This run uses the ASAP7 PDK with modified .lib files. The gates' delay, capacitance and power values were changed, so the results differ from those of the original ASAP7. The other PDK files (.lef, .gds, wire RC) are unchanged.

<file path="src/rtl/fifo_rd_stream_if.sv">
// Read-side stream adapter bundle: FIFO show-ahead port, valid/ready stream, flush and status.
// The master modport is the adapter's view; the slave modport is the FIFO/consumer side.
interface fifo_rd_stream_if #(
    parameter int DATA_W = 4,
    parameter int CNT_W  = 16
);
    logic              i_fifo_empty;
    logic [DATA_W-1:0] i_fifo_rddata;
    logic              o_fifo_rden;
    logic              o_valid;
    logic [DATA_W-1:0] o_data;
    logic              i_ready;
    logic              i_flush;
    logic              o_idle;
    logic [CNT_W-1:0]  o_beat_cnt;

    modport master (
        input  i_fifo_empty,
        input  i_fifo_rddata,
        input  i_ready,
        input  i_flush,
        output o_fifo_rden,
        output o_valid,
        output o_data,
        output o_idle,
        output o_beat_cnt
    );

    modport slave (
        output i_fifo_empty,
        output i_fifo_rddata,
        output i_ready,
        output i_flush,
        input  o_fifo_rden,
        input  o_valid,
        input  o_data,
        input  o_idle,
        input  o_beat_cnt
    );
endinterface

</file>
<file path="src/rtl/fifo_rd_stream.sv">
// Pops a show-ahead FIFO into a 2-entry registered head/skid buffer feeding a valid/ready stream.
// Latency: FIFO non-empty at edge N gives o_valid after edge N+1; sustains 1 beat/clk.
// Backpressure: head holds while stalled, skid absorbs one beat, pops stop at occupancy 2.
module fifo_rd_stream #(
    parameter int DATA_W = 4,
    parameter int CNT_W  = 16
) (
    input  logic              clk,
    input  logic              rst,
    fifo_rd_stream_if.master  bus
);

    typedef enum logic [1:0] {
        OCC0 = 2'd0,
        OCC1 = 2'd1,
        OCC2 = 2'd2
    } occ_t;

    occ_t              state_q, state_d;
    logic [DATA_W-1:0] head_q,  head_d;
    logic [DATA_W-1:0] skid_q,  skid_d;
    logic [CNT_W-1:0]  cnt_q,   cnt_d;
    logic              pop;
    logic              deq;

    always_ff @(posedge clk or posedge rst) begin
        if (rst) begin
            state_q <= OCC0;
            head_q  <= '0;
            skid_q  <= '0;
            cnt_q   <= '0;
        end else begin
            state_q <= state_d;
            head_q  <= head_d;
            skid_q  <= skid_d;
            cnt_q   <= cnt_d;
        end
    end

    // Pop decision uses registered occupancy only, so i_ready never reaches o_fifo_rden.
    always_comb begin
        pop     = !rst && !bus.i_fifo_empty && !bus.i_flush && (state_q != OCC2);
        deq     = (state_q != OCC0) && bus.i_ready;
        state_d = state_q;
        head_d  = head_q;
        skid_d  = skid_q;
        cnt_d   = cnt_q + CNT_W'(deq);

        if (bus.i_flush) begin
            state_d = OCC0;
        end else begin
            unique case (state_q)
                OCC0: begin
                    if (pop) begin
                        head_d  = bus.i_fifo_rddata;
                        state_d = OCC1;
                    end
                end
                OCC1: begin
                    if (deq && pop) begin
                        head_d  = bus.i_fifo_rddata;
                    end else if (pop) begin
                        skid_d  = bus.i_fifo_rddata;
                        state_d = OCC2;
                    end else if (deq) begin
                        state_d = OCC0;
                    end
                end
                OCC2: begin
                    if (deq) begin
                        head_d  = skid_q;
                        state_d = OCC1;
                    end
                end
                default: state_d = OCC0;
            endcase
        end
    end

    assign bus.o_fifo_rden = pop;
    assign bus.o_valid     = (state_q != OCC0);
    assign bus.o_data      = head_q;
    assign bus.o_idle      = (state_q == OCC0) && bus.i_fifo_empty;
    assign bus.o_beat_cnt  = cnt_q;

    a_no_pop_on_empty: assert property (@(posedge clk) disable iff (rst)
        !(bus.o_fifo_rden && bus.i_fifo_empty));

endmodule

</file>
<file path="src/flat_wrapper.sv">
// flat-port wrapper written by rule: the top's interface ports become plain ports
module fifo_rd_stream_flat 
#(
    parameter int DATA_W = 4,
    parameter int CNT_W  = 16
)
  (clk, rst, bus_i_fifo_empty, bus_i_fifo_rddata, bus_i_ready, bus_i_flush, bus_o_fifo_rden, bus_o_valid, bus_o_data, bus_o_idle, bus_o_beat_cnt);
  fifo_rd_stream_if #(.DATA_W(DATA_W), .CNT_W(CNT_W)) bus_i ();
  input  logic clk;
  input  logic rst;
  input wire logic [$bits(bus_i.i_fifo_empty)-1:0] bus_i_fifo_empty;
  input wire logic [$bits(bus_i.i_fifo_rddata)-1:0] bus_i_fifo_rddata;
  input wire logic [$bits(bus_i.i_ready)-1:0] bus_i_ready;
  input wire logic [$bits(bus_i.i_flush)-1:0] bus_i_flush;
  output wire logic [$bits(bus_i.o_fifo_rden)-1:0] bus_o_fifo_rden;
  output wire logic [$bits(bus_i.o_valid)-1:0] bus_o_valid;
  output wire logic [$bits(bus_i.o_data)-1:0] bus_o_data;
  output wire logic [$bits(bus_i.o_idle)-1:0] bus_o_idle;
  output wire logic [$bits(bus_i.o_beat_cnt)-1:0] bus_o_beat_cnt;
  assign bus_i.i_fifo_empty = bus_i_fifo_empty;
  assign bus_i.i_fifo_rddata = bus_i_fifo_rddata;
  assign bus_i.i_ready = bus_i_ready;
  assign bus_i.i_flush = bus_i_flush;
  assign bus_o_fifo_rden = bus_i.o_fifo_rden;
  assign bus_o_valid = bus_i.o_valid;
  assign bus_o_data = bus_i.o_data;
  assign bus_o_idle = bus_i.o_idle;
  assign bus_o_beat_cnt = bus_i.o_beat_cnt;
  fifo_rd_stream #(.DATA_W(DATA_W), .CNT_W(CNT_W)) u_core (.clk(clk), .rst(rst), .bus(bus_i));
endmodule
</file>
<file path="config.mk">
export PLATFORM = asap7
export DESIGN_NAME = fifo_rd_stream_flat
export DESIGN_NICKNAME = d
export VERILOG_FILES = /design/src/rtl/fifo_rd_stream_if.sv /design/src/rtl/fifo_rd_stream.sv /design/src/flat_wrapper.sv
export SDC_FILE = /design/constraint.sdc
export NUM_CORES = 1
export LEC_CHECK = 0
export ABC_AREA = 0
export ABC_CLOCK_PERIOD_IN_PS = 640
export BUFFER_PORTS_ARGS = -buffer_cell BUFx2_ASAP7_75t_R
export CORE_MARGIN = 1
export CORE_UTILIZATION = 59
export CORNER = TC
export DETAILED_ROUTE_END_ITERATION = 10
export PLACE_DENSITY = 0.86
export SLEW_MARGIN = 20
export SYNTH_ARGS = -nofsm -noshare
export SYNTH_HDL_FRONTEND = slang
export SYNTH_SLANG_ARGS = --single-unit
export TC_NLDM_LIB_FILES = /design/modified/asap7sc7p5t_AO_RVT_TT_nldm_211120.lib /design/modified/asap7sc7p5t_INVBUF_RVT_TT_nldm_220122.lib /design/modified/asap7sc7p5t_OA_RVT_TT_nldm_211120.lib /design/modified/asap7sc7p5t_SIMPLE_RVT_TT_nldm_211120.lib /design/modified/asap7sc7p5t_SEQ_RVT_TT_nldm_220123.lib
export TNS_END_PERCENT = 100
</file>
<file path="constraint.sdc">
# times in ps, capacitances in fF
create_clock -name clk -period 640 [get_ports clk]
set_input_delay 160 -clock clk [delete_from_list [all_inputs] [get_ports clk]]
set_output_delay 160 -clock clk [all_outputs]
set_load 3 [all_outputs]
</file>
<file path="asap7_excerpts/config.mk">
# Some lines of asap7/config.mk
# The design's config.mk overrides what is set with ?=.
export DONT_USE_CELLS          = *x1p*_ASAP7* *xp*_ASAP7*
export DONT_USE_CELLS          += SDF* ICG*
export MIN_ROUTING_LAYER       ?= M2
export MIN_CLK_ROUTING_LAYER   ?= M4
export MAX_ROUTING_LAYER       ?= M7
</file>
<file path="asap7_excerpts/tech.lef">
# Some lines of asap7/lef/asap7_tech_1x_201209.lef
LAYER M2
  TYPE ROUTING ;
  DIRECTION HORIZONTAL ;
  WIDTH 0.018 ;
  PITCH 0.045 0.036 ;
END M2
LAYER M3
  TYPE ROUTING ;
  DIRECTION VERTICAL ;
  PITCH 0.036 ;
  WIDTH 0.018 ;
END M3
LAYER M4
  TYPE ROUTING ;
  DIRECTION HORIZONTAL ;
  PITCH 0.048 ;
  WIDTH 0.024 ;
END M4
LAYER M5
  TYPE ROUTING ;
  DIRECTION VERTICAL ;
  PITCH 0.048 ;
  WIDTH 0.024 ;
END M5
LAYER M6
  TYPE ROUTING ;
  DIRECTION HORIZONTAL ;
  PITCH 0.064 ;
  WIDTH 0.032 ;
END M6
LAYER M7
  TYPE ROUTING ;
  DIRECTION VERTICAL ;
  PITCH 0.064 ;
  WIDTH 0.032 ;
  TYPE ROUTING ;
  DIRECTION VERTICAL ;
END M7
# Some lines of asap7/lef/asap7sc7p5t_28_R_1x_220121a.lef
SITE asap7sc7p5t
  CLASS CORE ;
  SIZE 0.054 BY 0.270 ;
END asap7sc7p5t
</file>
<file path="asap7_excerpts/setRC.tcl">
# Some lines of asap7/setRC.tcl
# Resistance in kohm and capacitance in fF, per um of wire. Final timing uses extracted values instead.
set_layer_rc -layer M2 -resistance 4.62311E-02 -capacitance 1.84542E-01
set_layer_rc -layer M3 -resistance 3.63251E-02 -capacitance 1.53955E-01
set_layer_rc -layer M4 -resistance 2.03083E-02 -capacitance 1.89434E-01
set_layer_rc -layer M5 -resistance 1.93005E-02 -capacitance 1.71593E-01
set_layer_rc -layer M6 -resistance 1.18619E-02 -capacitance 1.76146E-01
set_layer_rc -layer M7 -resistance 1.25311E-02 -capacitance 1.47030E-01
set_wire_rc -signal -resistance 3.23151E-02 -capacitance 1.73323E-01
set_wire_rc -clock -resistance 5.13971E-02 -capacitance 1.44549E-01
</file>
<file path="asap7_excerpts/modified/cells.lib">
/* modified .lib (not the original values) */
/* An excerpt, not the whole library; the values are the modified ones that the flow read. It holds,
   for a selection of cell families, the type with the most total area after synthesis (run 1). Some
   cells of the worst setup path after synthesis (run 1) are included. Some of that path's arcs have
   their delay table, with only the index points near the path's slews and loads. Of an arc's
   conditions, only those that set its delay on the path are kept. The other tables are samples, cut
   to their first index points. Units and nominal conditions, the same in each file, are given once.
   Everything else is left out. */
/* /design/modified/asap7sc7p5t_AO_RVT_TT_nldm_211120.lib (modified) */
library (asap7sc7p5t_AO_RVT_TT_nldm_211120) {
  delay_model : table_lookup;
  capacitive_load_unit (1,ff);
  leakage_power_unit : "1pW";
  time_unit : "1ps";
  voltage_unit : "1V";
  nom_voltage : 0.7;
  lu_table_template (delay_template_7x7_x1) {
    variable_1 : input_net_transition;
    variable_2 : total_output_net_capacitance;
  }
  cell (AO221x1_ASAP7_75t_R) {
    area : 0.1458;
    leakage_power () {
      value : 212.408;
    }
    pin (Y) {
      direction : output;
      function : "(A1 * A2) + (B1 * B2) + (C)";
    }
    pin (A1) {
      direction : input;
      capacitance : 0.47191;
      rise_capacitance : 0.464921;
      fall_capacitance : 0.47191;
    }
    pin (A2) {
      direction : input;
      capacitance : 0.437606;
      rise_capacitance : 0.435392;
      fall_capacitance : 0.437606;
    }
    pin (B1) {
      direction : input;
      capacitance : 0.517836;
      rise_capacitance : 0.517645;
      fall_capacitance : 0.517836;
    }
    pin (B2) {
      direction : input;
      capacitance : 0.484954;
      rise_capacitance : 0.484954;
      fall_capacitance : 0.479405;
    }
    pin (C) {
      direction : input;
      capacitance : 0.481658;
      rise_capacitance : 0.475252;
      fall_capacitance : 0.481658;
    }
  }
  cell (AOI21x1_ASAP7_75t_R) {
    area : 0.11664;
    pin (Y) {
      direction : output;
      function : "(!A1 * !B) + (!A2 * !B)";
      timing () {
        related_pin : "B";
        timing_sense : negative_unate;
        timing_type : combinational;
        when : "(A1 * !A2)";
        cell_rise (delay_template_7x7_x1) {
          index_1 ("10, 20");
          index_2 ("2.88, 5.76");
          values ( \
            "17.5541, 27.1988", \
            "20.2695, 29.9458" \
          );
        }
      }
    }
    pin (A1) {
      direction : input;
      capacitance : 1.11252;
      rise_capacitance : 1.09883;
      fall_capacitance : 1.11252;
    }
    pin (A2) {
      direction : input;
      capacitance : 0.963289;
      rise_capacitance : 0.963289;
      fall_capacitance : 0.962465;
    }
    pin (B) {
      direction : input;
      capacitance : 1.13437;
      rise_capacitance : 1.13437;
      fall_capacitance : 1.1324;
    }
  }
}
/* /design/modified/asap7sc7p5t_INVBUF_RVT_TT_nldm_220122.lib (modified) */
library (asap7sc7p5t_INVBUF_RVT_TT_nldm_211120) {
  lu_table_template (delay_template_7x7_x1) {
    variable_1 : input_net_transition;
    variable_2 : total_output_net_capacitance;
  }
  power_lut_template (power_template_7x7_x1) {
    variable_1 : input_transition_time;
    variable_2 : total_output_net_capacitance;
  }
  cell (BUFx2_ASAP7_75t_R) {
    area : 0.0729;
    leakage_power () {
      value : 324.694;
    }
    pin (Y) {
      direction : output;
      function : "A";
      timing () {
        related_pin : "A";
        timing_sense : positive_unate;
        timing_type : combinational;
        cell_rise (delay_template_7x7_x1) {
          index_1 ("5, 10");
          index_2 ("1.44, 2.88, 5.76");
          values ( \
            "14.2255, 17.0106, 22.0294", \
            "15.7187, 18.4453, 23.5561" \
          );
        }
      }
    }
    pin (A) {
      direction : input;
      capacitance : 0.587707;
      rise_capacitance : 0.587707;
      fall_capacitance : 0.587653;
    }
  }
  cell (INVx1_ASAP7_75t_R) {
    area : 0.04374;
    leakage_power () {
      value : 88.5047;
    }
    pin (Y) {
      direction : output;
      function : "!A";
      timing () {
        related_pin : "A";
        timing_sense : negative_unate;
        timing_type : combinational;
        cell_rise (delay_template_7x7_x1) {
          index_1 ("5, 10");
          index_2 ("0.72, 1.44, 2.88");
          values ( \
            "6.90715, 9.84125, 15.5755", \
            "8.69936, 11.6159, 17.3129" \
          );
        }
      }
      internal_power () {
        related_pin : "A";
        rise_power (power_template_7x7_x1) {
          index_1 ("5, 10, 20");
          index_2 ("0.72, 1.44");
          values ( \
            "0.149538, 0.153451", \
            "0.142972, 0.146663", \
            "0.140669, 0.143002" \
          );
        }
      }
    }
    pin (A) {
      direction : input;
      capacitance : 0.700519;
      rise_capacitance : 0.700519;
      fall_capacitance : 0.700201;
    }
  }
}
/* /design/modified/asap7sc7p5t_OA_RVT_TT_nldm_211120.lib (modified) */
library (asap7sc7p5t_OA_RVT_TT_nldm_211120) {
  lu_table_template (delay_template_7x7_x1) {
    variable_1 : input_net_transition;
    variable_2 : total_output_net_capacitance;
  }
  cell (OA21x2_ASAP7_75t_R) {
    area : 0.10206;
    leakage_power () {
      value : 279.181;
    }
    pin (Y) {
      direction : output;
      function : "(A1 * B) + (A2 * B)";
      timing () {
        related_pin : "A1";
        timing_sense : positive_unate;
        timing_type : combinational;
        cell_rise (delay_template_7x7_x1) {
          index_1 ("5, 10, 20");
          index_2 ("1.44, 2.88, 5.76");
          values ( \
            "27.135, 31.8794, 40.114", \
            "29.0916, 33.8327, 42.0571", \
            "33.3501, 38.0193, 46.2581" \
          );
        }
      }
    }
    pin (A1) {
      direction : input;
      capacitance : 0.615699;
      rise_capacitance : 0.607331;
      fall_capacitance : 0.615699;
    }
    pin (A2) {
      direction : input;
      capacitance : 0.649229;
      rise_capacitance : 0.648156;
      fall_capacitance : 0.649229;
    }
    pin (B) {
      direction : input;
      capacitance : 0.635646;
      rise_capacitance : 0.635646;
      fall_capacitance : 0.627273;
    }
  }
}
/* /design/modified/asap7sc7p5t_SIMPLE_RVT_TT_nldm_211120.lib (modified) */
library (asap7sc7p5t_SIMPLE_RVT_TT_nldm_211120) {
  lu_table_template (delay_template_7x7_x1) {
    variable_1 : input_net_transition;
    variable_2 : total_output_net_capacitance;
  }
  power_lut_template (power_template_7x7_x1) {
    variable_1 : input_transition_time;
    variable_2 : total_output_net_capacitance;
  }
  cell (AND2x2_ASAP7_75t_R) {
    area : 0.08748;
    leakage_power () {
      value : 172.254;
    }
    pin (Y) {
      direction : output;
      function : "(A * B)";
      timing () {
        related_pin : "A";
        timing_sense : positive_unate;
        timing_type : combinational;
        cell_rise (delay_template_7x7_x1) {
          index_1 ("5, 10");
          index_2 ("1.44, 2.88");
          values ( \
            "15.6973, 18.5918", \
            "16.6758, 19.5616" \
          );
        }
      }
    }
    pin (A) {
      direction : input;
      capacitance : 0.381828;
      rise_capacitance : 0.381828;
      fall_capacitance : 0.371381;
    }
    pin (B) {
      direction : input;
      capacitance : 0.415794;
      rise_capacitance : 0.41556;
      fall_capacitance : 0.415794;
    }
  }
  cell (NAND2x1_ASAP7_75t_R) {
    area : 0.08748;
    leakage_power () {
      value : 154.188;
    }
    pin (Y) {
      direction : output;
      function : "(!A) + (!B)";
      timing () {
        related_pin : "A";
        timing_sense : negative_unate;
        timing_type : combinational;
        cell_rise (delay_template_7x7_x1) {
          index_1 ("5, 10");
          index_2 ("0.72, 1.44, 2.88");
          values ( \
            "10.3771, 13.3413, 19.1228", \
            "12.0925, 15.154, 20.9162" \
          );
        }
      }
    }
    pin (A) {
      direction : input;
      capacitance : 0.901067;
      rise_capacitance : 0.901067;
      fall_capacitance : 0.868114;
    }
    pin (B) {
      direction : input;
      capacitance : 0.901201;
      rise_capacitance : 0.899847;
      fall_capacitance : 0.901201;
    }
  }
  cell (NOR2x1_ASAP7_75t_R) {
    area : 0.08748;
    leakage_power () {
      value : 123.915;
    }
    pin (Y) {
      direction : output;
      function : "(!A * !B)";
      timing () {
        related_pin : "A";
        timing_sense : negative_unate;
        timing_type : combinational;
        cell_rise (delay_template_7x7_x1) {
          index_1 ("5, 10, 20");
          index_2 ("0.72, 1.44");
          values ( \
            "8.45149, 11.0064", \
            "9.82071, 12.3957", \
            "11.9946, 14.86" \
          );
        }
      }
    }
    pin (A) {
      direction : input;
      capacitance : 1.07146;
      rise_capacitance : 1.03121;
      fall_capacitance : 1.07146;
    }
    pin (B) {
      direction : input;
      capacitance : 1.08838;
      rise_capacitance : 1.08838;
      fall_capacitance : 1.08574;
    }
  }
  cell (OR3x1_ASAP7_75t_R) {
    area : 0.08748;
    leakage_power () {
      value : 163.986;
    }
    pin (Y) {
      direction : output;
      function : "(A) + (B) + (C)";
      timing () {
        related_pin : "C";
        timing_sense : positive_unate;
        timing_type : combinational;
        cell_fall (delay_template_7x7_x1) {
          index_1 ("5, 10");
          index_2 ("0.72, 1.44, 2.88");
          values ( \
            "24.0461, 27.1207, 32.2305", \
            "25.0036, 28.0969, 33.2141" \
          );
        }
      }
    }
    pin (A) {
      direction : input;
      capacitance : 0.585594;
      rise_capacitance : 0.585594;
      fall_capacitance : 0.583518;
    }
    pin (B) {
      direction : input;
      capacitance : 0.547531;
      rise_capacitance : 0.536326;
      fall_capacitance : 0.547531;
    }
    pin (C) {
      direction : input;
      capacitance : 0.547815;
      rise_capacitance : 0.535563;
      fall_capacitance : 0.547815;
    }
  }
  cell (TIEHIx1_ASAP7_75t_R) {
    area : 0.04374;
    leakage_power () {
      value : 1.06097;
    }
    pin (H) {
      direction : output;
      function : "1";
    }
  }
  cell (XNOR2x2_ASAP7_75t_R) {
    area : 0.16038;
    leakage_power () {
      value : 293.306;
    }
    pin (Y) {
      direction : output;
      function : "(A * B) + (!A * !B)";
      timing () {
        related_pin : "A";
        timing_sense : positive_unate;
        timing_type : combinational;
        when : "B";
        cell_rise (delay_template_7x7_x1) {
          index_1 ("5, 10, 20");
          index_2 ("1.44, 2.88, 5.76");
          values ( \
            "32.3989, 37.8667, 47.2567", \
            "34.1072, 39.5743, 48.9661", \
            "37.4333, 42.8823, 52.2392" \
          );
        }
      }
      internal_power () {
        related_pin : "B";
        when : "!A";
        rise_power (power_template_7x7_x1) {
          index_1 ("5, 10, 20");
          index_2 ("1.44, 2.88, 5.76");
          values ( \
            "0.866753, 0.880626, 0.894259", \
            "0.859746, 0.873044, 0.886177", \
            "0.849427, 0.862725, 0.876605" \
          );
        }
      }
    }
    pin (A) {
      direction : input;
      capacitance : 1.06992;
      rise_capacitance : 1.06523;
      fall_capacitance : 1.06992;
    }
    pin (B) {
      direction : input;
      capacitance : 1.03438;
      rise_capacitance : 1.03438;
      fall_capacitance : 0.919347;
    }
  }
}
/* /design/modified/asap7sc7p5t_SEQ_RVT_TT_nldm_220123.lib (modified) */
library (asap7sc7p5t_SEQ_RVT_TT_nldm_220123) {
  lu_table_template (delay_template_7x7) {
    variable_1 : input_net_transition;
    variable_2 : total_output_net_capacitance;
  }
  power_lut_template (passive_power_template_7x1) {
    variable_1 : input_transition_time;
  }
  cell (DFFASRHQNx1_ASAP7_75t_R) {
    area : 0.37908;
    leakage_power () {
      value : 444.375;
    }
    pin (QN) {
      direction : output;
      function : "IQN";
      timing () {
        related_pin : "CLK";
        timing_sense : non_unate;
        timing_type : rising_edge;
        cell_rise (delay_template_7x7) {
          index_1 ("5, 10, 20");
          index_2 ("0.72, 1.44, 2.88");
          values ( \
            "40.5159, 44.6134, 51.3513", \
            "41.8785, 45.9745, 52.717", \
            "44.5292, 48.639, 55.3742" \
          );
        }
      }
    }
    pin (CLK) {
      direction : input;
      capacitance : 0.374948;
      rise_capacitance : 0.374948;
      fall_capacitance : 0.373488;
      internal_power () {
        when : "(!D * !RESETN * !SETN * !QN)";
        rise_power (passive_power_template_7x1) {
          index_1 ("5, 10");
          values ( \
            "0.363139, 0.359187" \
          );
        }
      }
    }
    pin (D) {
      direction : input;
      capacitance : 0.45496;
      rise_capacitance : 0.45496;
      fall_capacitance : 0.452592;
    }
    pin (RESETN) {
      direction : input;
      capacitance : 0.59923;
      rise_capacitance : 0.59923;
      fall_capacitance : 0.597232;
    }
    pin (SETN) {
      direction : input;
      capacitance : 0.874355;
      rise_capacitance : 0.872564;
      fall_capacitance : 0.874355;
    }
    ff (IQN,IQNN) {
      clear : "!SETN";
      clocked_on : "CLK";
      next_state : "!D";
      preset : "!RESETN";
    }
  }
}
</file>
Results with the modified .lib:
# After elaboration in Yosys (flattened, before gate mapping)
# Index checks and enable logic that the tools add are counted.
[totals]
register_bits = 26
in_bits = 9
out_inout_bits = 23
word_cells = 43
[op_classes]
addsub = 1
n_eq_ne = 10
n_mux = 11
bitwise = 2
n_reduce_logical = 15
[ops]
columns = ["op", "count"]
rows = [
  ["16-bit by 1-bit adder with 16-bit output", 1],
  ["2-bit two-way mux", 6],
  ["4-bit two-way mux", 3],
  ["4-bit case mux with 3 select lines", 1],
  ["4-bit AND reduction", 2],
  ["1-bit logical AND", 6],
  ["3-bit inequality test (second input constant)", 2],
  ["2-bit case mux with 3 select lines", 1],
  ["5-bit AND reduction", 1],
  ["2-bit by 1-bit inequality test with 1-bit output (second input constant)", 2],
  ["2-bit inequality test (second input constant)", 2],
  ["4-bit by 3-bit inequality test with 1-bit output (second input constant)", 1],
  ["1-bit zero test", 3],
  ["3-bit by 2-bit inequality test with 1-bit output (second input constant)", 1],
  ["3-bit nonzero test", 1],
  ["2-bit by 1-bit equality test with 1-bit output (second input constant)", 1],
  ["2-bit equality test (second input constant)", 1],
  ["2-bit zero test", 1],
  ["1-bit NOT", 2],
  ["2-bit nonzero test", 1],
]

# Longest topological paths before layout
# Gate-level depths: netlist (run 1).
[logic_depth]
ltp_word = 8
depth_mapped = 5

# Least setup slack after synthesis (run 1)
# Ideal clock, no wire load.
[synth_path]
kind = "input to output"
startpoint = "input port rst"
endpoint = "output port bus_o_fifo_rden"
t_arrival_ps = 206.6
t_required_ps = 480.0
path_slack_ps = 273.4
cell_stages = 2
path_buffers = 0
cell_sequence = "OR3x1 AOI21x1"
[synth_between]
elab_chain_cells = 4
[synth_rtl]
columns = ["element", "line", "rtl"]
rows = [
  ["from (decl)", "flat_wrapper.sv:10", "input logic rst;"],
  ["1-bit zero test", "fifo_rd_stream.sv:42", "pop = !rst && !bus.i_fifo_empty && !bus.i_flush && (state_q != OCC2);"],
  ["1-bit logical AND (3 in series)", "fifo_rd_stream.sv:42", ""],
  ["to (decl)", "flat_wrapper.sv:15", "output wire logic [$bits(bus_i.o_fifo_rden)-1:0] bus_o_fifo_rden;"],
]
# No other way between the ends.

# Worst setup path after layout (run 1)
[layout_path]
startpoint = "input port bus_i_flush"
endpoint = "output port bus_o_fifo_rden"
[layout_between]
elab_chain_cells = 3
[layout_rtl]
columns = ["element", "line", "rtl"]
rows = [
  ["from (decl)", "flat_wrapper.sv:14", "input wire logic [$bits(bus_i.i_flush)-1:0] bus_i_flush;"],
  ["1-bit zero test", "fifo_rd_stream.sv:42", ""],
  ["1-bit logical AND (2 in series)", "fifo_rd_stream.sv:42", ""],
]
# No other way between the ends.

# The excerpt's cells in the synthesized netlist (run 1)
[synth_cells_by_type]
columns = ["cell_type", "count", "area_um2"]
rows = [
  ["DFFASRHQNx1", 26, 9.856],
  ["XNOR2x2", 11, 1.764],
  ["INVx1", 29, 1.268],
  ["OR3x1", 13, 1.137],
  ["OA21x2", 8, 0.816],
  ["NAND2x1", 7, 0.612],
  ["AO221x1", 4, 0.583],
  ["AND2x2", 3, 0.262],
  ["NOR2x1", 3, 0.262],
  ["AOI21x1", 2, 0.233],
  ["BUFx2", 2, 0.146],
  ["TIEHIx1", 1, 0.044],
  ["types not in the excerpt (8)", 26, 2.843],
  ["all cells", 135, 19.829],
]

# Slew, load and delay along the worst setup path after synthesis (run 1)
# Ideal clock, no wire load.
[synth_launch]
kind = "input to output"
input_arrival_ps = 160.0
[synth_arcs]
columns = ["cell_type", "pins", "edges", "in_slew_ps", "load_fF", "cell_delay_ps", "t_out_ps"]
rows = [
  ["OR3x1", "C -> Y", "fall -> fall", 0.0, 1.69, 27.0, 187.0],
  ["AOI21x1", "B -> Y", "fall -> rise", 15.9, 3.00, 19.6, 206.6],
]
[synth_capture]
t_arrival_ps = 206.6
t_required_ps = 480.0
path_slack_ps = 273.4

Results with the modified .lib:
==> results of run 1 <==
## critical path: stages
cell,delay [ps]
BUFx2,21
OR3x1,31
AOI21x1,13
BUFx2,21
## through the flow
stage	total power, mW	worst slack (ps)	utilization [%]	hold slack (ps)	cells
CTS	0.176	234	75.4	61.4	234
global route	0.181	231	75.4	63.9	234
detailed placement	0.159	234	74.8	62.1	231
floorplan	0.138	273	-	63.6	160
global placement	0.157	236	74.8	61.8	231
finish	0.176	233	75.4	61.2	234
## placed cells by master, fill, tap and decap left out
cell type	n
AND2x2	3
AND3x1	1
AND4x1	1
AO21x1	4
AO221x1	4
AOI21x1	2
BUFx2	34
DFFASRHQNx1	26
INVx1	29
NAND2x1	7
NOR2x1	3
OA21x2	8
OAI21x1	2
OR2x2	2
OR3x1	13
OR4x1	10
OR5x1	3
TIEHIx1	26
XNOR2x1	3
XNOR2x2	11
## power by group through the flow
stage	combinational (mW)	clock (mW)	sequential (mW)
floorplan	0.0484	0	0.0891
global placement	0.0668	0	0.0905
detailed placement	0.0677	0	0.0911
CTS	0.0679	0.0191	0.0892
global route	0.0699	0.0206	0.0901
finish	0.0674	0.0191	0.0892
## area by class of cell
cell class	count	area (um^2)	share of cell area, %
Tie cell	26	1.14	4.65
Tap cell	42	1.22	5.00
Multi-Input combinational cell	77	8.51	34.8
Timing Repair Buffer	31	2.26	9.23
Clock buffer	3	0.219	0.893
Sequential cell	26	9.86	40.3
Inverter	29	1.27	5.18
## flip-flops by register name (all words and copies together), names as in the netlist
| name | flops |
|---|---|
| u_core.bus.o_beat_cnt | 16 |
| u_core.bus.o_data | 4 |
| u_core.skid_q | 4 |
| u_core.state_q | 2 |
## worst paths after layout
path / start / endpoint / depth (start not counted)
max in group asynchronous: rst / u_core.skid_q[0] / 2
min: u_core.bus.o_beat_cnt[15] / u_core.bus.o_beat_cnt[15] / 2
min in group asynchronous: rst / u_core.bus.o_beat_cnt[1] / 2
max: bus_i_flush / bus_o_fifo_rden / 4
min reg2reg: u_core.bus.o_beat_cnt[15] / u_core.bus.o_beat_cnt[15] / 2
max reg2reg: u_core.state_q[0] / u_core.bus.o_beat_cnt[12] / 4
## layer usage
metal | up-vias | track usage [%]
M1 | 530 | -
M2 | 786 | 16.3
M3 | 68 | 14.7
M4 | 24 | 2.73
M5 | 0 | 2.91
M6 | 0 | 0
M7 | - | 0
## logic make-up (layout without fill, tap and decap cells)
kind of cell | Yosys count | in the layout
xor+xnor | 14 | 14
other cells | 1 | 26
buf+inv | 31 | 63
simple gates | 43 | 43
compound gates | 20 | 20
flops | 26 | 26
==> impl_metrics.json, run 1 <==
{
  "postCtsSetupRepairBufs": 0,
  "port_buffers": 31,
  "synth_comb_area_leader": "simple AND/OR/NAND/NOR gates",
  "design_area_um2": 24.5,
  "power_frac_comb_pct": 38.4,
  "worstPathRequired_ps": 480,
  "hp-class": "reg2reg",
  "maxClockFrequency_mhz": 2460,
  "m2_length_um": 125,
  "dieArea_um2": 60.8,
  "overflow": 0,
  "routed_wl_um": 340,
  "netlist_instances": 135,
  "start_util_pct": 61.1,
  "slew_viol_final": 0,
  "clk_pin_slew_worst_paths_ps": 29,
  "drive_gt1_share_pct": 30.2,
  "max-cap-violations": 0,
  "yosys.area.top_type": "DFFASRHQNx1",
  "finalSetupTns_ps": 0,
  "synthSimpleGateAreaFrac_pct": 20.2,
  "relSlewSlack_pct": 43.6,
  "clockBufferDepth": 2,
  "reg2reg_slack_ps": 381,
  "wire_per_inst_um": 1.45,
  "synth_most_common_cell": "INVx1",
  "p_switching_uw": 50.1,
  "num_antenna_cells": 0,
  "synthXorXnorAreaFrac_pct": 11.5,
  "area_growth_pct": 23.5,
  "cts.sinks": 26,
  "cp-end-kind": "primary output",
  "ys.warnings.count": 1,
  "die_w_um": 7.80,
  "cts_buffers": 3,
  "placed_area_um2": 24.3,
  "status": "complete, no violations",
  "ys_async_sr_fraction_pct": 100,
  "netlist.area_leader.share_pct": 49.7,
  "cts_root_buf": "BUFx2",
  "dpl.hpwl_um": 273,
  "synth_cell_type_count": 20,
  "finalSetupViolCount": 0,
  "power_switching_share_pct": 28.5,
  "synth_compound_area_share_pct": 11.2,
  "crit_fanout": 8,
  "highest_layer": "M5",
  "synth_area_um2": 19.8,
  "io_pins": 32,
  "routabilityCongestion": 0.484,
  "coreArea_um2": 32.5,
  "viasPerCell": 6.02,
  "antenna_left": 0,
  "cts_hold_buf": 0,
  "p_clk_share_pct": 10.9,
  "rsz0062_at_grt": "false",
  "syn_avg_cell_area_um2": 0.147,
  "chipHeight_um": 7.80,
  "cts_tree": "built",
  "wl_m4_um": 28,
  "fin_worst_skew_ps": 3.53,
  "grt_max_degree": 27,
  "power_density_nw_per_um2": 7180,
  "drtIter0Drc": 53,
  "final_nets": 203,
  "yosys.area_share.adder_pct": 0,
  "cts.htree.levels": 1,
  "synth_top_cells_by_area": "DFFASRHQNx1 (50%), XNOR2x2 (8.9%), INVx1 (6.4%)",
  "start_kind": "input pin",
  "grt_pass1_vias": 1378,
  "wl_m3_um": 167,
  "p_leak_nw": 24.6,
  "fin_crit_sh_pct": 63.6,
  "intPower_uw": 126,
  "first_pass_iters": 2,
  "cts-resized-gates": 0,
  "worst_pin_slew_ps": 180,
  "ir_drop_uv": 4950,
  "ys_ff_latch": 26,
  "hold_violations": 0,
  "vias": 1408,
  "fill_cells": 158,
  "synth_ff_type": "DFFASRHQNx1",
  "rows": 21,
  "crit_type": "in2out",
  "gr-usage-all-layers_pct": 7.42,
  "grt_pass1_wl_um": 579,
  "arrival_ps": 247,
  "ys_top_cells_by_count": "INVx1 (29), DFFASRHQNx1 (26), OR3x1 (13)",
  "seqPwrFrac_pct": 50.7,
  "drc": 0,
  "clock_latency_ps": 39,
  "finalCriticalPeriod_ps": 407,
  "yosysSeqAreaShare_pct": 49.7
}
No activity file was read; power rests on OpenSTA's default activity.
==> run 2, diff against run 1 <==
Settings changed: ABC_CLOCK_PERIOD_IN_PS 640 to 380, CORE_UTILIZATION 59 to 55, PLACE_DENSITY 0.86 to 0.81.
Clock period 640 ps to 380 ps, I/O delays scaled along.
Results with the modified .lib:
==> run 2 against run 1 <==
Against the previous run: global-route usage down 0.79 points; clock skew down 0.091 ps; total power grew 70%; first-iteration DRC count fell by 17%; register-to-register slack lost 260 ps; largest power group unchanged; non-clock buffer count stayed put; sequential share of layout area down 0.096 points; clock power increased by 81%; combinational power increased by 69%.
==> impl_metrics.json, run 2 (synthesis results as in run 1) <==
{
  "status": "complete, no violations",
  "hp-class": "reg2reg",
  "chipHeight_um": 8.00,
  "ir_drop_uv": 3330,
  "clockBufferDepth": 2,
  "arrival_ps": 196,
  "rsz0062_at_grt": "false",
  "relSlewSlack_pct": 43.4,
  "start_kind": "flip-flop",
  "antenna_left": 0,
  "dieArea_um2": 64.1,
  "p_leak_nw": 24.7,
  "cts-resized-gates": 0,
  "num_antenna_cells": 0,
  "grt_pass1_wl_um": 572,
  "crit_fanout": 9,
  "first_pass_iters": 2,
  "grt_max_degree": 27,
  "overflow": 0,
  "wire_per_inst_um": 1.43,
  "design_area_um2": 24.5,
  "p_total_uw": 298,
  "finalSetupViolCount": 0,
  "postCtsSetupRepairBufs": 0,
  "start_util_pct": 58.9,
  "viasPerCell": 5.93,
  "mostFrequentLayoutCell": "BUFx2",
  "die_w_um": 8.00,
  "drive_gt1_share_pct": 30.6,
  "fin_crit_sh_pct": 76.6,
  "port_buffers": 31,
  "slew_viol_final": 0,
  "cts.sinks": 26,
  "drtIter0Drc": 44,
  "placed_area_um2": 24.3,
  "worst_pin_slew_ps": 181,
  "routabilityCongestion": 0.477,
  "dpl.hpwl_um": 271,
  "max-cap-violations": 0,
  "layout_common_cells": "BUFx2 (34), INVx1 (29), DFFASRHQNx1 (26), TIEHIx1 (26), OR3x1 (13)",
  "hold_violations": 0,
  "clock_latency_ps": 40,
  "final_nets": 203,
  "worstPathRequired_ps": 285,
  "finalCriticalPeriod_ps": 291,
  "cts_hold_buf": 0,
  "cts_buffers": 3,
  "fill_cells": 185,
  "maxClockFrequency_mhz": 3440,
  "vias": 1393,
  "grt_pass1_vias": 1337,
  "area_growth_pct": 23.7,
  "power_density_nw_per_um2": 12100,
  "clk_pin_slew_worst_paths_ps": 31,
  "crit_type": "reg2out",
  "fin_worst_skew_ps": 3.44,
  "io_pins": 32,
  "cts_tree": "built",
  "cts_root_buf": "BUFx2",
  "rows": 21,
  "cts.htree.levels": 1,
  "largest_reg_flops": 16,
  "coreArea_um2": 33.7,
  "gr-usage-all-layers_pct": 6.63,
  "drc": 0,
  "routed_wl_um": 336,
  "finalSetupTns_ps": 0,
  "cp-end-kind": "primary output"
}
==> run 2: changes by cell type in the layout (fill, tap and decap cells not counted), sizes merged <==
| cell | delta |
|---|---|
| INV | +1 |
==> run 2: worst max-delay path, stage by stage (launching register included) <==
cell and delay [ps]:
DFFASRHQNx1 71, INVx1 46, AOI21x1 17, BUFx2 22
==> run 2: path summary, 6_finish.rpt <==
| check | cells after the start | endpoint | slack (ps) | startpoint |
|---|---|---|---|---|
| max | 3 | bus_o_fifo_rden | 89 | u_core.state_q[1] |
| min | 2 | u_core.bus.o_beat_cnt[15] | 63 | u_core.bus.o_beat_cnt[15] |
| max reg2reg | 4 | u_core.bus.o_beat_cnt[12] | 121 | u_core.state_q[0] |
| min reg2reg | 2 | u_core.bus.o_beat_cnt[15] | 63 | u_core.bus.o_beat_cnt[15] |
| max in group asynchronous | 2 | u_core.bus.o_beat_cnt[11] | 240 | rst |
| min in group asynchronous | 2 | u_core.bus.o_data[3] | 108 | rst |
==> run 2: per-stage QoR <==
step                setup WS (ps)  utilization [%]  std cells  hold WS (ps)
floorplan                     131                -        160          63.6
global placement              100             72.0        231          61.9
detailed placement           94.7             72.0        231          64.7
CTS                          90.4             72.9        235          63.8
global route                 80.8             72.9        235          65.2
finish                       88.9             72.9        235          62.8
==> run 2: layout make-up <==
type                       instances  area, um^2  area share (%)
timing repair buffer              31        2.26            9.21
multi-input combinational         77        8.51            34.7
inverter                          29        1.27            5.17
tap                               42        1.22            4.99
sequential                        26        9.86            40.2
tie                               26        1.14            4.63
clock inverter                     1      0.0583           0.238
clock buffer                       3       0.219           0.891
==> run 2: where the power goes <==
part           internal, mW  total [mW]  switching [mW]
logic                0.0664       0.114          0.0471
registers             0.132       0.150          0.0179
clock network        0.0136      0.0345          0.0209
==> run 2: layer usage <==
layer	wire length, um	GRT usage [%]	vias up
M7	0	0	-
M3	164	13.6	85
M2	123	14.1	752
M1	-	-	532
M5	21	2.96	0
M4	27	1.76	24
M6	0	0	0
==> run 3, diff against run 2 <==
Settings changed: ABC_CLOCK_PERIOD_IN_PS 380 to 270.
Clock period 380 ps to 270 ps, I/O delays scaled along.
Results with the modified .lib:
==> run 3 against run 2 <==
Against the previous run: via count grew 1.1%; setup slack lost 76 ps; sequential power grew 40%; final cell count grew 1.3%; critical endpoint unchanged; largest cell class unchanged; largest power group unchanged.
==> impl_metrics.json, run 3 (synthesis results as in run 1) <==
{
  "max-cap-violations": 0,
  "arrival_ps": 190,
  "final_cells": 238,
  "grt_max_degree": 20,
  "hold_violations": 0,
  "slew_viol_final": 0,
  "drc": 0,
  "relSlewSlack_pct": 79.8,
  "drtIter0Drc": 38,
  "reg2reg_from": "u_core.bus.o_beat_cnt[1]",
  "dieArea_um2": 64.1,
  "largest_reg_flops": 16,
  "cts_tree": "built",
  "gr-usage-all-layers_pct": 6.77,
  "clockBufferDepth": 2,
  "maxClockFrequency_mhz": 3890,
  "finalSetupViolCount": 0,
  "clock_latency_ps": 39,
  "hp-class": "in2async",
  "port_buffers": 31,
  "place_inst": 234,
  "routabilityCongestion": 0.488,
  "cts_buffers": 3,
  "start_util_pct": 58.9,
  "crit_type": "reg2out",
  "num_antenna_cells": 0,
  "rsz0062_at_grt": "false",
  "area_growth_pct": 25.0,
  "cp-end-kind": "primary output",
  "cts.htree.levels": 1,
  "p_leak_nw": 25.7,
  "crit_fanout": 9,
  "worst_pin_slew_ps": 64.7,
  "overflow": 0,
  "worstPathRequired_ps": 203,
  "die_w_um": 8.00,
  "postCtsSetupRepairBufs": 0,
  "final_nets": 206,
  "layout_common_cells": "BUFx2 (34), INVx1 (30), DFFASRHQNx1 (26), TIEHIx1 (26), OR3x1 (13)",
  "cts.sinks": 26,
  "power_density_nw_per_um2": 16900,
  "grt_pass1_wl_um": 584,
  "cts_root_buf": "BUFx2",
  "antenna_left": 0,
  "coreArea_um2": 33.7,
  "drive_gt1_share_pct": 31.1,
  "wire_per_inst_um": 1.41,
  "reg2reg_slack_ps": 21,
  "finalSetupTns_ps": 0,
  "grt_pass1_vias": 1366,
  "fin_worst_skew_ps": 3.40,
  "clk_pin_slew_worst_paths_ps": 30,
  "rows": 21,
  "crit_path_start": "u_core.state_q[1]",
  "finalCriticalPeriod_ps": 257,
  "reg2reg_depth": 4,
  "dpl.hpwl_um": 274,
  "io_pins": 32,
  "mostFrequentLayoutCell": "BUFx2",
  "start_kind": "flip-flop",
  "multi_input_area_um2": 8.51,
  "first_pass_iters": 2,
  "chipHeight_um": 8.00,
  "fill_cells": 179,
  "vias": 1408,
  "r2r_end": "u_core.bus.o_beat_cnt[12]",
  "fin_crit_sh_pct": 95.3,
  "seqCellArea_um2": 9.86,
  "status": "complete, no violations",
  "routed_wl_um": 335,
  "cts-resized-gates": 0,
  "cts_hold_buf": 0,
  "ir_drop_uv": 4440,
  "critical_path.endpoint": "bus_o_fifo_rden",
  "viasPerCell": 5.92
}
run 3: changes by cell type in the layout (fill, tap and decap cells not counted), sizes merged:
cell and change:
BUF +3
run 3: area by class of cell:
class | instances | share of cell area [%]
tap | 42 | 4.94
multi-input combinational | 77 | 34.4
timing repair buffer | 34 | 10.2
clock inverter | 1 | 0.176
tie | 26 | 4.59
inverter | 29 | 5.12
sequential | 26 | 39.8
clock buffer | 3 | 0.882
run 3: critical path, cell delays in order (launching register included):
cell	delay, ps
DFFASRHQNx1	55
BUFx3	23
INVx1	33
AOI21x1	16
BUFx2	22
run 3: metrics by stage:
step | util [%] | power [mW] | hold slack, ps | worst slack, ps | area [um^2]
after floorplan | - | 0.326 | 63.6 | 33.7 | 20.9
after global placement | 72.8 | 0.375 | 61.8 | 17.7 | 24.5
after detailed placement | 72.8 | 0.377 | 63.3 | 13.0 | 24.5
after CTS | 73.6 | 0.421 | 42.9 | 13.0 | 24.8
after global routing | 73.6 | 0.431 | 40.6 | 2.97 | 24.8
final | 73.6 | 0.419 | 44.3 | 12.8 | 24.8
run 3: where the power goes:
| part | switching [mW] | leakage [nW] | internal [mW] | total, mW |
|---|---|---|---|---|
| clock network | 0.0282 | 0.531 | 0.0189 | 0.0471 |
| logic | 0.0670 | 17.9 | 0.0946 | 0.162 |
| registers | 0.0243 | 7.28 | 0.186 | 0.210 |
run 3: worst min-delay path by stage:
| stage | endpoint | slack [ps] | depth (start not counted) |
|---|---|---|---|
| after floorplan | u_core.skid_q[0] | 64 | 2 |
| after global placement | u_core.bus.o_beat_cnt[15] | 62 | 2 |
| after detailed placement | u_core.bus.o_beat_cnt[15] | 63 | 2 |
| after CTS | u_core.state_q[0] | 43 | 2 |
| after global routing | u_core.state_q[0] | 41 | 2 |
| final | u_core.state_q[1] | 44 | 2 |
run 3: per-layer routing:
| metal | up-vias | wire [um] | global-route usage (%) |
|---|---|---|---|
| M7 | - | 0 | 0 |
| M6 | 0 | 0 | 0 |
| M5 | 0 | 21 | 3.23 |
| M4 | 24 | 34 | 2.01 |
| M3 | 91 | 158 | 13.2 |
| M2 | 758 | 120 | 15.0 |
| M1 | 535 | - | - |
